File: src/rtl/spram_pkg.sv
// Shared constants and requester encoding for the SPRAM arbiter slice.
package spram_pkg;

   localparam int SPRAM_ADDR_W = 14;
   localparam int SPRAM_DATA_W = 16;
   localparam logic [3:0] SPRAM_MASK_ALL = 4'b1111;

   // Requester identity, also used as the "last granted" record.
   typedef enum logic {
      REQ_A = 1'b0,
      REQ_B = 1'b1
   } req_id_t;

   // Burst counter increment that sticks at all-ones instead of wrapping.
   function automatic logic [7:0] sat_inc8(input logic [7:0] v);
      return (v == 8'hFF) ? v : v + 8'd1;
   endfunction

endpackage

File: src/rtl/rr_lock_arb2.sv
// Two-way round-robin arbiter with a burst lock that is capped at
// MAX_BURST consecutive grants while the other side is waiting.
module rr_lock_arb2
   import spram_pkg::*;
#(
   parameter int MAX_BURST = 8
) (
   input  logic clk,
   input  logic reset,
   input  logic a_req,
   input  logic a_lock,
   input  logic b_req,
   input  logic b_lock,
   output logic a_gnt,
   output logic b_gnt,
   output logic last
);

   localparam logic [7:0] MAX_BURST_8 = 8'(MAX_BURST);

   req_id_t    last_q;
   logic       lock_active;
   logic [7:0] burst_cnt;

   req_id_t    pick;
   logic       any_gnt;
   logic       win_lock;
   logic       other_req;
   logic [7:0] run_len;

   // Choose the winner from the live requests and the registered history.
   always_comb begin
      // NOTE: every signal gets a default first so no path leaves it unassigned (no latch).
      pick      = REQ_A;
      win_lock  = 1'b0;
      other_req = 1'b0;
      run_len   = 8'd1;

      if (a_req && !b_req) begin
         pick = REQ_A;
      end else if (b_req && !a_req) begin
         pick = REQ_B;
      end else if (lock_active) begin
         pick = last_q;
      end else begin
         pick = (last_q == REQ_A) ? REQ_B : REQ_A;
      end

      win_lock  = (pick == REQ_A) ? a_lock : b_lock;
      other_req = (pick == REQ_A) ? b_req  : a_req;

      // A run continues only if the same side was also accepted last cycle.
      if (pick == last_q && burst_cnt != 8'd0) begin
         run_len = sat_inc8(burst_cnt);
      end

      // NOTE: reset is folded into the grant combinationally so it drops the
      // grant the instant reset rises, not at the next clock edge.
      any_gnt = (a_req || b_req) && !reset;
      a_gnt   = any_gnt && (pick == REQ_A);
      b_gnt   = any_gnt && (pick == REQ_B);
   end

   // Track last winner, run length and whether the winner keeps the lock.
   always_ff @(posedge clk or posedge reset) begin
      if (reset) begin
         // NOTE: sequential state uses non-blocking assignments only.
         last_q      <= REQ_B;
         lock_active <= 1'b0;
         burst_cnt   <= 8'd0;
      end else if (any_gnt) begin
         last_q      <= pick;
         burst_cnt   <= run_len;
         lock_active <= win_lock && ((run_len < MAX_BURST_8) || !other_req);
      end else begin
         lock_active <= 1'b0;
         burst_cnt   <= 8'd0;
      end
   end

   assign last = last_q;

endmodule

File: src/rtl/spram_arbiter.sv
// Shares one single-ported SPRAM between requesters A and B: grant logic,
// address/data mux toward the RAM, and a one-cycle tagged read return.
module spram_arbiter
   import spram_pkg::*;
#(
   parameter int ADDR_W    = SPRAM_ADDR_W,
   parameter int DATA_W    = SPRAM_DATA_W,
   parameter int MAX_BURST = 8
) (
   input  logic              clk,
   input  logic              reset,
   input  logic              a_req,
   input  logic              a_lock,
   input  logic              a_we,
   input  logic [ADDR_W-1:0] a_addr,
   input  logic [DATA_W-1:0] a_wdata,
   input  logic [3:0]        a_mask,
   output logic              a_gnt,
   output logic              a_rvalid,
   input  logic              b_req,
   input  logic              b_lock,
   input  logic              b_we,
   input  logic [ADDR_W-1:0] b_addr,
   input  logic [DATA_W-1:0] b_wdata,
   input  logic [3:0]        b_mask,
   output logic              b_gnt,
   output logic              b_rvalid,
   output logic [DATA_W-1:0] rdata,
   output logic [ADDR_W-1:0] ram_addr,
   output logic [DATA_W-1:0] ram_wdata,
   output logic [3:0]        ram_mask,
   output logic              ram_we,
   output logic              ram_cs,
   input  logic [DATA_W-1:0] ram_rdata
);

   logic last;
   logic sel_b;

   rr_lock_arb2 #(
      .MAX_BURST (MAX_BURST)
   ) u_arb (
      .clk    (clk),
      .reset  (reset),
      .a_req  (a_req),
      .a_lock (a_lock),
      .b_req  (b_req),
      .b_lock (b_lock),
      .a_gnt  (a_gnt),
      .b_gnt  (b_gnt),
      .last   (last)
   );

   // Steer the granted side onto the RAM; when idle the address follows
   // the last winner and no write can occur.
   always_comb begin
      sel_b     = b_gnt ? 1'b1 : (a_gnt ? 1'b0 : (last == REQ_B));
      ram_cs    = a_gnt || b_gnt;
      ram_addr  = sel_b ? b_addr  : a_addr;
      ram_wdata = sel_b ? b_wdata : a_wdata;
      ram_we    = 1'b0;
      ram_mask  = 4'b0000;
      if (a_gnt) begin
         ram_we   = a_we;
         ram_mask = a_mask;
      end else if (b_gnt) begin
         ram_we   = b_we;
         ram_mask = b_mask;
      end
      rdata = ram_rdata;
   end

   // Accepted reads return on the following cycle, tagged by requester.
   always_ff @(posedge clk or posedge reset) begin
      if (reset) begin
         a_rvalid <= 1'b0;
         b_rvalid <= 1'b0;
      end else begin
         a_rvalid <= a_gnt && !a_we;
         b_rvalid <= b_gnt && !b_we;
      end
   end

endmodule

File: config.mk
export PLATFORM = asap7
export DESIGN_NAME = spram_arbiter
export DESIGN_NICKNAME = d
export VERILOG_FILES = /design/src/rtl/spram_pkg.sv /design/src/rtl/rr_lock_arb2.sv /design/src/rtl/spram_arbiter.sv
export SDC_FILE = /design/constraint.sdc
export NUM_CORES = 1
export LEC_CHECK = 0
export BUFFER_PORTS_ARGS = -buffer_cell BUFx2_ASAP7_75t_R
export CORE_AREA = 0.5 0.5 7.7 7.9
export CORNER = BC
export DETAILED_ROUTE_END_ITERATION = 8
export DIE_AREA = 0 0 8.2 8.4
export GPL_ROUTABILITY_DRIVEN = 0
export GPL_TIMING_DRIVEN = 0
export HOLD_SLACK_MARGIN = 6.0
export PLACE_DENSITY = 0.87
export SLEW_MARGIN = 20
export SYNTH_ARGS = -nofsm -noshare
export SYNTH_HDL_FRONTEND = slang
export SYNTH_SLANG_ARGS = --single-unit
File: constraint.sdc
# times in ps, capacitances in fF
create_clock -name clk -period 260 [get_ports clk]
set_input_delay 13 -clock clk [delete_from_list [all_inputs] [get_ports clk]]
set_output_delay 13 -clock clk [all_outputs]
set_load 5 [all_outputs]
# After elaboration in Yosys (flattened, before gate mapping)

Index checks and enable logic that the tools add are counted.

Flip-flop bits (word level): 12
Bits in latches: 0
RAM bits: 0
ROM bits: 0
Input bits: 92
Output and inout port bits: 56
Logic and storage cells: 47
Memories kept: 0

Add/sub/neg operators: 1
Multipliers: 0
Divide/modulo/power cells: 0
$lt $le $gt $ge: 1
Eq/ne operators: 2
Shift-type cells: 0
Muxes and demuxes: 18
Bitwise operators: 1
Reductions and logical operators: 19

Operators by type and width:

| operator            | number |
|---|---|
| $mux 8              | 3 |
| $mux 16             | 1 |
| $mux 14             | 1 |
| $mux 1              | 11 |
| $logic_and 1x1->1   | 9 |
| $add 8x1->8 const B | 1 |
| $eq 8x8->1 const B  | 1 |
| $lt 8x4->1 const B  | 1 |
| $mux 4              | 2 |
| $reduce_bool 8->1   | 1 |
| $logic_not 1->1     | 6 |
| $logic_or 1x1->1    | 3 |
| $eq 1x1->1          | 1 |
| $not 1->1           | 1 |

# Longest topological paths before layout

Gate-level depths: netlist of run 1.

Word-level depth: 11
Gate-level depth with buffers: 8
Gate-level depth less buffers: 6

# Cells and area by module

From an unflattened synthesis of run 1, not the netlist that was laid out.

Cell total of the unflattened synthesis: 169
Area total of the unflattened synthesis: 20.004 um^2

By module, submodules not included:

| module        | instances | cells an instance | area each (um^2) |
|---|---|---|---|
| spram_arbiter | 1         | 109               | 11.343 |
| rr_lock_arb2  | 1         | 60                | 8.661 |

# Least setup slack after synthesis of run 1

Ideal clock, no wire load.

Kind: reg-to-output
From: register u_arb.last_q, in the netlist u_arb.last
To: output port ram_addr[0]
Arrival: 198.0 ps
Data required time: 247.0 ps
Setup slack: 49.0 ps
Stages on the path, launching flop included: 9
Cells stage by stage: DFFASRHQNx1 XOR2x1 OA211x2 BUFx6f AO21x2 INVx3 BUFx6f AND2x2 AO21x2

Word-level cells in the longest chain between the ends: 9
Elaborated cells between the ends (all ways): 10
Those cells by class: mux (7); bitwise (1); reduce/logical (2)

Ends and longest elaborated chain:

| what                   | line                | text |
|---|---|---|
| from (decl)            | rr_lock_arb2.sv:21  | `req_id_t last_q;` |
| from (signal assigned) | rr_lock_arb2.sv:72  | `last_q <= pick;` |
| $mux 1                 | rr_lock_arb2.sv:46  | `pick = (last_q == REQ_A) ? REQ_B : REQ_A;` |
| $mux 1 *               | rr_lock_arb2.sv:43  | `end else if (lock_active) begin` |
| $mux 1 *               | rr_lock_arb2.sv:41  | `end else if (b_req && !a_req) begin` |
| $mux 1 *               | rr_lock_arb2.sv:39  | `if (a_req && !b_req) begin` |
| $not 1->1 *            | --                  |  |
| $logic_and 1x1->1 *    | rr_lock_arb2.sv:60  | `a_gnt = any_gnt && (pick == REQ_A);` |
| named net a_gnt        | spram_arbiter.sv:18 | `output logic a_gnt,` |
| $mux 1 * (2 in series) | spram_arbiter.sv:57 | `sel_b = b_gnt ? 1'b1 : (a_gnt ? 1'b0 : (last == REQ_B));` |
| $mux 14 *              | spram_arbiter.sv:59 | `ram_addr = sel_b ? b_addr : a_addr;` |
| to (decl)              | spram_arbiter.sv:29 | `output logic [ADDR_W-1:0] ram_addr,` |

The timed path passes the listed nets; every way through them passes the cells marked *.

# Worst setup path after layout of run 1

From: register u_arb.lock_active
To: output port ram_addr[13]

Word-level cells in the longest chain between the ends: 8
Elaborated cells between the ends (all ways): 9
Those cells by class: mux (6); bitwise (1); reduce/logical (2)

Ends and longest elaborated chain:

| what                   | line                | text |
|---|---|---|
| from (decl)            | rr_lock_arb2.sv:22  | `logic lock_active;` |
| from (signal assigned) | rr_lock_arb2.sv:74  | `lock_active <= win_lock && ((run_len < MAX_BURST_8) \|\| !other_req);` |
| $mux 1 *               | rr_lock_arb2.sv:43  |  |
| $mux 1 *               | rr_lock_arb2.sv:41  |  |
| $mux 1 *               | rr_lock_arb2.sv:39  |  |
| $not 1->1              | --                  |  |
| $logic_and 1x1->1      | rr_lock_arb2.sv:60  |  |
| $mux 1                 | spram_arbiter.sv:57 |  |
| $mux 1 *               | spram_arbiter.sv:57 |  |
| $mux 14 *              | spram_arbiter.sv:59 |  |

Every way passes the cells marked *; elsewhere a longest branch is shown, timed or not.

==> out/summary.txt, run 1 <==
Synth Warn #: 1
end of the worst register-to-register path: u_arb.burst_cnt[2]
CTS tree: done
die area: 68.9 um2
final setup vio count: 0
Hold Crit Class: in2reg
hold-critical path depth: 3
clk buf depth: 2
Adder-Cell Fraction of Synth Area: 0%
drt drc: 0
minimum clock period: 252 ps
Routed WL: 511 um
reg2reg setup slack: 47 ps
vias in the first global route: 1935
Port-buffer cells: 131
fmax: 3970 MHz
Worst Hold End: u_arb.lock_active
worst vdd ir: 1.95 mV
DR pass1 iterations: 2
global-route wire length before repair: 804 um
Buf/Inv on CP: 3
Core Util, Final: 60.8%
Avg Cell Area, Syn: 0.118 um2
Area growth syn-to-layout: 66.7%
RR Startpoint: u_arb.burst_cnt[0]
proportion of layout cells with a drive suffix above 1: 77.5%
RSZ-0062 raised after global routing: false
Via density: 5.48
CP max FO: 10
Crit path top cell by count: AO21x2
Die X: 8.20 um
IO Count: 148
nature of the critical path startpoint: flip-flop
critical path endpoint category: output port
Slew headroom: 74.7%
Final ANT Viol Nets: 0
FF-to-FF path depth: 5
dpl hpwl: 434 um
clock root buffer: BUFx2
Final Slew Violations: 0
CP top delay family: compound AO/OA/AOI/OAI gates
crit path from: u_arb.lock_active
Clock Skew: 1.49 ps
Worst Path Arrival: 239 ps
Crit-path slowest cell: DFFASRHQNx1
Slew @ Worst Pin: 81.0 ps
asr flop ratio synth: 100%
Setup TNS: 0 ps
# nets final: 405
Synth Cell Area: 18.9 um2
largest family of logic cells by synthesized area: compound AO/OA/AOI/OAI gates
die height: 8.40 um
crit path cell chain: XOR2x1, OA211x2, AO21x2, INVx3, BUFx6f, AND2x2, AO21x2, BUFx3
Final Cell Area: 31.6 um2
xor and xnor area share after synthesis: 1.77%
n_diodes: 0
row count: 27
post-synthesis sequential area ratio: 24.0%
vias post-DR: 2002
Clk Latency, worst-skew pair: 30 ps
placed cell areas: 30.5 um2
post-DR wirelength/cell: 1.40 um
total gr overflow: 0
clock transition at the registers of the reported paths: 15 ps
Yosys cell types: 27
DRC violation total after the first TritonRoute iteration: 7
H-tree depth: 1
TritonCTS buffer count: 3
Leak: 18.8 nW
CP required: 247 ps
PwrDens: 11000 mW/mm2
Compound-Gate Fraction of Synth Area: 30.9%
hold_sp: a_lock
Gate Count Post-Synth: 160
Setup CP Type: reg2out
maximum number of pins on one net before global-route repair: 14
final period utilization: 96.8%
Yosys reg bits: 12
Final Hold Vio Count: 0
status: finished clean
simple logic cell fraction of the synthesized area: 29.0%
most used flip-flop cell after synthesis: DFFASRHQNx1
Num Clock Sinks: 12
initial core utilization: 36.4%
CORE AREA: 52.0 um2
Worst path max stage delay: 53 ps
GRT Overall Usage: 8.97%
Max-Cap Viols: 0
layout by cell type (no fill, tap or decap), types with 2 or more instances in the layout:
| cell | instances |
|---|---|
| AND3x1 | 3 |
| AND4x1 | 3 |
| BUFx3 | 23 |
| OA21x2 | 5 |
| AO21x2 | 30 |
| AND2x2 | 27 |
| INVx1 | 10 |
| OAI21x1 | 3 |
| BUFx2 | 136 |
| OR4x1 | 2 |
| AO21x1 | 4 |
| AND2x4 | 9 |
| DFFASRHQNx1 | 12 |
| NAND2x1 | 4 |
| NOR2x1 | 3 |
| TIEHIx1 | 12 |
| AO22x1 | 6 |
| BUFx6f | 3 |
| OR3x1 | 4 |
| OA211x2 | 3 |
logic make-up after synthesis:
group,after synthesis
other,1
AO/OA/AOI/OAI,54
buffers and inverters,35
XOR/XNOR,2
flip-flops,12
AND/OR/NAND/NOR,56
stage by stage:
stage	total power, mW	hold slack [ps]	setup slack (ps)	std cells
after floorplan	0.224	15.2	49.0	171
final	0.348	7.28	8.21	365
after global routing	0.359	6.55	0.841	365
after CTS	0.348	6.71	2.05	364
after detailed placement	0.297	31.8	27.6	356
after global placement	0.295	31.8	30.7	356
cell usage after synthesis (4+ instances only):
cell type / instances / share of area (%)
AO21x2: 30 / 16
DFFASRHQNx1: 12 / 24
INVx1: 10 / 2.3
AND2x4: 9 / 6.9
OR3x1: 4 / 1.8
OA21x2: 5 / 2.7
BUFx2: 20 / 7.7
AO22x1: 6 / 4.2
AND2x2: 27 / 12
NAND2x1: 4 / 1.8
AO21x1: 4 / 1.8
registers in the layout, summed over array words and instances, names as in the netlist:
name	flops
u_arb.last	1
b_rvalid	1
u_arb.burst_cnt	8
u_arb.lock_active	1
a_rvalid	1
how the worst max path moves through the flow:
stage | endpoint | slack (ps) | depth (start not counted)
after floorplan | ram_addr[0] | 49 | 8
after global placement | ram_addr[13] | 31 | 10
after detailed placement | ram_addr[13] | 28 | 10
after CTS | ram_addr[13] | 2 | 8
after global routing | ram_addr[6] | 0.8 | 8
final | ram_addr[13] | 8 | 8
tightest hold or removal path, stage by stage:
cell and delay, ps:
BUFx2 10, AO22x1 15, OA21x2 12
power by group:
group	total [mW]	switching, mW	internal (mW)
logic	0.262	0.126	0.136
clock network	0.0370	0.0214	0.0156
registers	0.0483	0.00275	0.0456
layer usage:
metal,vias up,global-route usage [%],wire length [um]
M1,815,-,-
M3,174,17.6,217
M4,75,3.80,82
M2,938,17.7,158
M6,0,0,0
M5,0,4.97,53
M7,-,0,0
cell type report:
cell class | count | area [um2]
multi-input combinational | 112 | 11.7
clock buffer | 3 | 0.219
tap | 54 | 1.57
fill | 297 | 20.4
timing repair buffer | 138 | 10.5
sequential | 12 | 4.55
tie | 12 | 0.525
inverter | 11 | 0.510
buffer | 23 | 2.01
timing repair:
| action | CTS | global route |
|---|---|---|
| gates resized for setup | 25 | 0 |
| gates cloned | 1 | 0 |
| setup buffers | 1 | 1 |
| pin swaps | 1 | 0 |
| hold endpoints to repair | 14 | 0 |
| hold buffers | 4 | 0 |
| endpoints found under the setup margin | 29 | 29 |
Power figures use the tool's default switching activity.
==> inputs of run 2 (changes only) <==
GPL_TIMING_DRIVEN = unset   (was 0)
==> out/summary.txt, run 2 (synthesis results as in run 1) <==
Worst path max stage delay: 52 ps (was 53 ps)
Crit-path slowest cell: DFFASRHQNx1 (unchanged)
DR pass1 iterations: 2 (unchanged)
Hold Crit Class: in2reg (unchanged)
DRC violation total after the first TritonRoute iteration: 40 (was 7)
Final ANT Viol Nets: 0 (unchanged)
number of flip-flops in the largest register: 8 (unchanged)
Clock Skew: 2.27 ps (was 1.49 ps)
vias post-DR: 1917 (was 2002)
M2 WL: 154 um (was 158 um)
WHS: 9.44 ps (was 7.28 ps)
PwrDens: 11600 mW/mm2 (was 11000 mW/mm2)
Max-Cap Viols: 0 (unchanged)
Final Slew Violations: 0 (unchanged)
status: finished clean (unchanged)
CORE AREA: 52.0 um2 (unchanged)
Port-buffer cells: 115 (was 131)
vias in the first global route: 1804 (was 1935)
commonest non-fill, non-tap cells in the layout: 123 x BUFx2, 30 x AO21x2, 27 x AND2x2, 12 x DFFASRHQNx1, 12 x TIEHIx1 (was 136 x BUFx2, 30 x AO21x2, 27 x AND2x2, 23 x BUFx3)
RSZ-0062 raised after global routing: false (unchanged)
Setup TNS: 0 ps (unchanged)
row count: 27 (unchanged)
Routed WL: 489 um (was 511 um)
H-tree depth: 1 (unchanged)
post-DR wirelength/cell: 1.47 um (was 1.40 um)
total gr overflow: 0 (unchanged)
proportion of layout cells with a drive suffix above 1: 74.8% (was 77.5%)
die area: 68.9 um2 (unchanged)
dpl hpwl: 382 um (was 434 um)
final cell count without fillers: 332 (was 365)
largest register by flop count: u_arb.burst_cnt (unchanged)
CP top delay family: compound AO/OA/AOI/OAI gates (unchanged)
crit path cell chain: XOR2x1, OA211x2, AO21x2, BUFx12f, AO21x2, BUFx2 (was XOR2x1, OA211x2, AO21x2, INVx3, BUFx6f, AND2x2, AO21x2, BUFx3)
Slew headroom: 84.2% (was 74.7%)
fmax: 3960 MHz (was 3970 MHz)
Area growth syn-to-layout: 52.1% (was 66.7%)
Clk Latency, worst-skew pair: 31 ps (was 30 ps)
Final Hold Vio Count: 0 (unchanged)
IO Count: 148 (unchanged)
DR WL M4: 70 um (was 82 um)
clock transition at the registers of the reported paths: 18 ps (was 15 ps)
Buf/Inv on CP: 2 (was 3)
Leak: 16.8 nW (was 18.8 nW)
clk buf depth: 2 (unchanged)
Setup CP Type: reg2out (unchanged)
minimum clock period: 252 ps (about the same)
Crit path top cell by count: AO21x2 (unchanged)
GRT Overall Usage: 8.23% (was 8.97%)
Die X: 8.20 um (unchanged)
Num Clock Sinks: 12 (unchanged)
Reg power frac: 14.4% (was 13.9%)
CTS tree: done (unchanged)
critical path endpoint category: output port (unchanged)
clock root buffer: BUFx2 (unchanged)
final period utilization: 97.1% (was 96.8%)
Logic pwr share: 68.5% (was 75.5%)
nature of the critical path startpoint: flip-flop (unchanged)
clock network fraction of design power: 17.1% (was 10.6%)
placed cells: 318 (was 356)
die height: 8.40 um (unchanged)
Internal Power: 0.191 mW (was 0.197 mW)
maximum number of pins on one net before global-route repair: 32 (was 14)
# nets final: 371 (was 405)
global-route wire length before repair: 737 um (was 804 um)
Switching Share: 42.8% (was 43.3%)
total net switching power: 0.143 mW (was 0.150 mW)
Slew @ Worst Pin: 50.7 ps (was 81.0 ps)
Worst Path Arrival: 239 ps (about the same)
Fillers: 293 (was 297)
most common library cell in the layout ignoring fill and taps: BUFx2 (unchanged)
drt drc: 0 (unchanged)
CP required: 247 ps (about the same)
initial core utilization: 36.4% (unchanged)
n_diodes: 0 (unchanged)
worst vdd ir: 2.31 mV (was 1.95 mV)
Via density: 5.77 (was 5.48)
M3 wire length: 222 um (was 217 um)
final setup vio count: 0 (unchanged)
CP max FO: 30 (was 10)
TritonCTS buffer count: 3 (unchanged)
-- run 2: cell count changes in the layout (fill, tap and decap cells not counted) --
cell / delta
BUFx3: -19
BUFx8: +1
INVx6: +1
BUFx2: -13
BUFx4f: -1
INVx5: +1
BUFx6f: -3
-- run 2: power by group through the flow --
stage / combinational [mW] / clock (mW) / sequential (mW)
floorplan: 0.174 / 0 / 0.0498
detailed placement: 0.216 / 0 / 0.0501
global route: 0.236 / 0.0597 / 0.0483
global placement: 0.214 / 0 / 0.0501
finish: 0.228 / 0.0571 / 0.0482
CTS: 0.219 / 0.0575 / 0.0489
-- run 2: worst reg2reg max path: cells and delay by family, from the launching register on --
kind            cells  stage delay (ps)
simple gates        4              124
compound gates      1               24
flops               1               54
-- run 2: path summary, 6_finish.rpt --
path	startpoint	endpoint	slack, ps	cells after the start
max	u_arb.lock_active	ram_wdata[13]	8	6
min	a_we	a_rvalid	9	4
max reg2reg	u_arb.burst_cnt[0]	u_arb.burst_cnt[2]	46	5
min reg2reg	u_arb.burst_cnt[6]	u_arb.burst_cnt[6]	58	2
max in group asynchronous	reset	u_arb.last	221	4
min in group asynchronous	reset	u_arb.lock_active	13	4
-- run 2: area by class of cell --
type / count / area, um2 / share of cell area (%)
clock buffer: 4 / 0.394 / 1.37
sequential: 12 / 4.55 / 15.8
multi-input combinational: 112 / 11.7 / 40.5
timing repair inverter: 2 / 0.175 / 0.607
tap: 54 / 1.57 / 5.47
inverter: 11 / 0.554 / 1.92
tie: 12 / 0.525 / 1.82
timing repair buffer: 125 / 9.36 / 32.5
-- run 2: through the flow --
step	setup WS, ps	util, %	power, mW	area, um2
final	7.60	55.4	0.334	28.8
after global routing	1.78	55.4	0.344	28.8
after CTS	0.500	54.3	0.325	28.2
after detailed placement	29.2	52.7	0.266	27.4
after global placement	31.7	52.7	0.264	27.4
after floorplan	49.0	-	0.224	19.4
-- run 2: metal layers --
layer	up-vias	track usage (%)
M1	747	-
M2	942	15.7
M3	146	16.7
M4	80	4.22
M5	2	3.55
M6	0	0.103
M7	-	0
-- run 2: what timing repair did --
action                     CTS  global route
setup endpoints to repair   30            30
gates cloned                 0             2
setup buffers                0             3
hold endpoints to repair    15             0
resized for setup            3             5
hold buffers                 5             0
==> inputs of run 3 (changes only) <==
CORE_AREA = 0.5 0.5 8 8.2   (was 0.5 0.5 7.7 7.9)
DIE_AREA = 0 0 8.5 8.7   (was 0 0 8.2 8.4)
PLACE_DENSITY = 0.85   (was 0.87)
clock period = 228 ps   (was 260 ps; I/O delays follow)
==> out/summary.txt, run 3 (synthesis results as in run 1) <==
status: finished with violations (was finished clean)
violated checks: negative setup slack
global-route wire length before repair: 833 um (was 737 um)
IO Count: 148 (unchanged)
CP required: 217 ps (was 247 ps)
total power: 0.458 mW (was 0.334 mW)
post-DR wirelength/cell: 1.59 um (was 1.47 um)
n_diodes: 0 (unchanged)
minimum clock period: 237 ps
clk buf depth: 2 (unchanged)
Clock Skew: 2.07 ps (was 2.27 ps)
nature of the critical path startpoint: flip-flop (unchanged)
initial core utilization: 33.6% (was 36.4%)
proportion of layout cells with a drive suffix above 1: 75.4% (was 74.8%)
commonest non-fill, non-tap cells in the layout: 93 x BUFx2, 31 x BUFx6f, 30 x AO21x2, 18 x AND2x2, 18 x AND2x4 (was 123 x BUFx2, 30 x AO21x2, 27 x AND2x2, 12 x DFFASRHQNx1, 12 x TIEHIx1)
DRC violation total after the first TritonRoute iteration: 21 (was 40)
Area growth syn-to-layout: 71.5% (was 52.1%)
clock transition at the registers of the reported paths: 17 ps (was 18 ps)
Num Clock Sinks: 12 (unchanged)
CORE AREA: 56.3 um2 (was 52.0 um2)
Final Slew Violations: 0 (unchanged)
CTS tree: done (unchanged)
Hold Crit Class: in2reg (unchanged)
vias in the first global route: 1975 (was 1804)
Routed WL: 543 um (was 489 um)
Worst Path Arrival: 225 ps (was 239 ps)
Leak: 21.1 nW (was 16.8 nW)
Port-buffer cells: 115 (unchanged)
PwrDens: 14100 mW/mm2 (was 11600 mW/mm2)
critical path endpoint category: output port (unchanged)
die area: 74.0 um2 (was 68.9 um2)
Final Hold Vio Count: 0 (unchanged)
fmax: 4220 MHz
clock root buffer: BUFx2 (unchanged)
RSZ-0062 raised after global routing: true (was false)
number of flip-flops in the largest register: 8 (unchanged)
Clk Latency, worst-skew pair: 31 ps (about the same)
Slew @ Worst Pin: 55.3 ps (was 50.7 ps)
final setup vio count: 30 (was 0)
GRT Overall Usage: 8.85% (was 8.23%)
placed cell areas: 27.7 um2 (was 27.4 um2)
Via density: 5.75 (was 5.77)
vias post-DR: 1960 (was 1917)
# nets final: 378 (was 371)
H-tree depth: 1 (unchanged)
Setup CP Type: reg2out (unchanged)
Die X: 8.50 um (was 8.20 um)
total gr overflow: 0 (unchanged)
Final ANT Viol Nets: 0 (unchanged)
most common library cell in the layout ignoring fill and taps: BUFx2 (unchanged)
TritonCTS buffer count: 3 (unchanged)
maximum number of pins on one net before global-route repair: 16 (was 32)
Final Cell Area: 32.5 um2 (was 28.8 um2)
row count: 28 (was 27)
largest register by flop count: u_arb.burst_cnt (unchanged)
die height: 8.70 um (was 8.40 um)
worst vdd ir: 2.41 mV (was 2.31 mV)
final period utilization: 104%
Max-Cap Viols: 0 (unchanged)
drt drc: 0 (unchanged)
DR pass1 iterations: 3 (was 2)
Slew headroom: 82.7% (was 84.2%)
dpl hpwl: 379 um (was 382 um)
setup ws final: -8.87 ps (was 7.60 ps)
CP max FO: 8 (was 30)
[run 3: cell types whose count changed in the layout (fill, tap and decap cells not counted), sizes merged]
cell	change
BUF	+6
INV	+1
[run 3: cell type report]
type / instances / area, um2
tie: 12 / 0.525
timing repair buffer: 131 / 12.3
tap: 56 / 1.63
fill: 250 / 23.9
clock buffer: 4 / 0.394
multi-input combinational: 112 / 12.2
inverter: 11 / 0.554
timing repair inverter: 3 / 0.321
sequential: 12 / 4.55
[run 3: per-stage QoR]
stage / util (%) / hold slack, ps / setup slack [ps] / setup TNS [ps] / instances
after floorplan: - / 13.6 / 18.6 / 0 / 171
after global placement: 49.2 / 22.9 / 13.2 / 0 / 323
after detailed placement: 49.2 / 22.9 / 8.82 / 0 / 323
after CTS: 57.1 / 7.10 / -5.68 / -134 / 340
after global routing: 57.7 / 7.72 / -12.7 / -343 / 341
final: 57.7 / 8.00 / -8.87 / -220 / 341
[run 3: where the power goes]
| part | total, mW | switching [mW] | internal, mW |
|---|---|---|---|
| clock network | 0.0657 | 0.0284 | 0.0373 |
| logic | 0.338 | 0.150 | 0.188 |
| registers | 0.0547 | 0.00284 | 0.0518 |
[run 3: metal layers]
layer  global-route usage [%]  routed length (um)
M2                       16.5                 154
M3                       19.2                 253
M4                       4.04                  99
M5                       3.01                  35
M6                      0.197                   0
M7                          0                   0
[run 3: critical path, stage by stage, from the launching register on]
cell and delay (ps):
DFFASRHQNx1 50, XOR2x1 24, OA211x2 26, AO21x2 23, BUFx6f 19, INVx6 9
AND2x2 16, AO21x2 12, BUFx6f 14
[run 3: path summary, 6_finish.rpt]
kind	cells after the start	start	slack [ps]	to
worst max-delay path	8	u_arb.lock_active	-9	ram_addr[8]
worst min-delay path	4	b_we	8	b_rvalid
worst max register to register	5	u_arb.burst_cnt[0]	30	u_arb.burst_cnt[1]
min in group asynchronous	4	reset	11	b_rvalid
max in group asynchronous	4	reset	191	u_arb.last
worst min register to register	2	u_arb.burst_cnt[6]	56	u_arb.burst_cnt[6]
[run 3: repair_timing]
action / in CTS / in global routing
setup buffers: 4 / 1
hold buffers: 5 / 0
cloned: 4 / 0
gates resized for setup: 109 / 5
hold endpoints to repair: 15 / 0
setup endpoints to repair: 30 / 30
pin swaps: 2 / 9
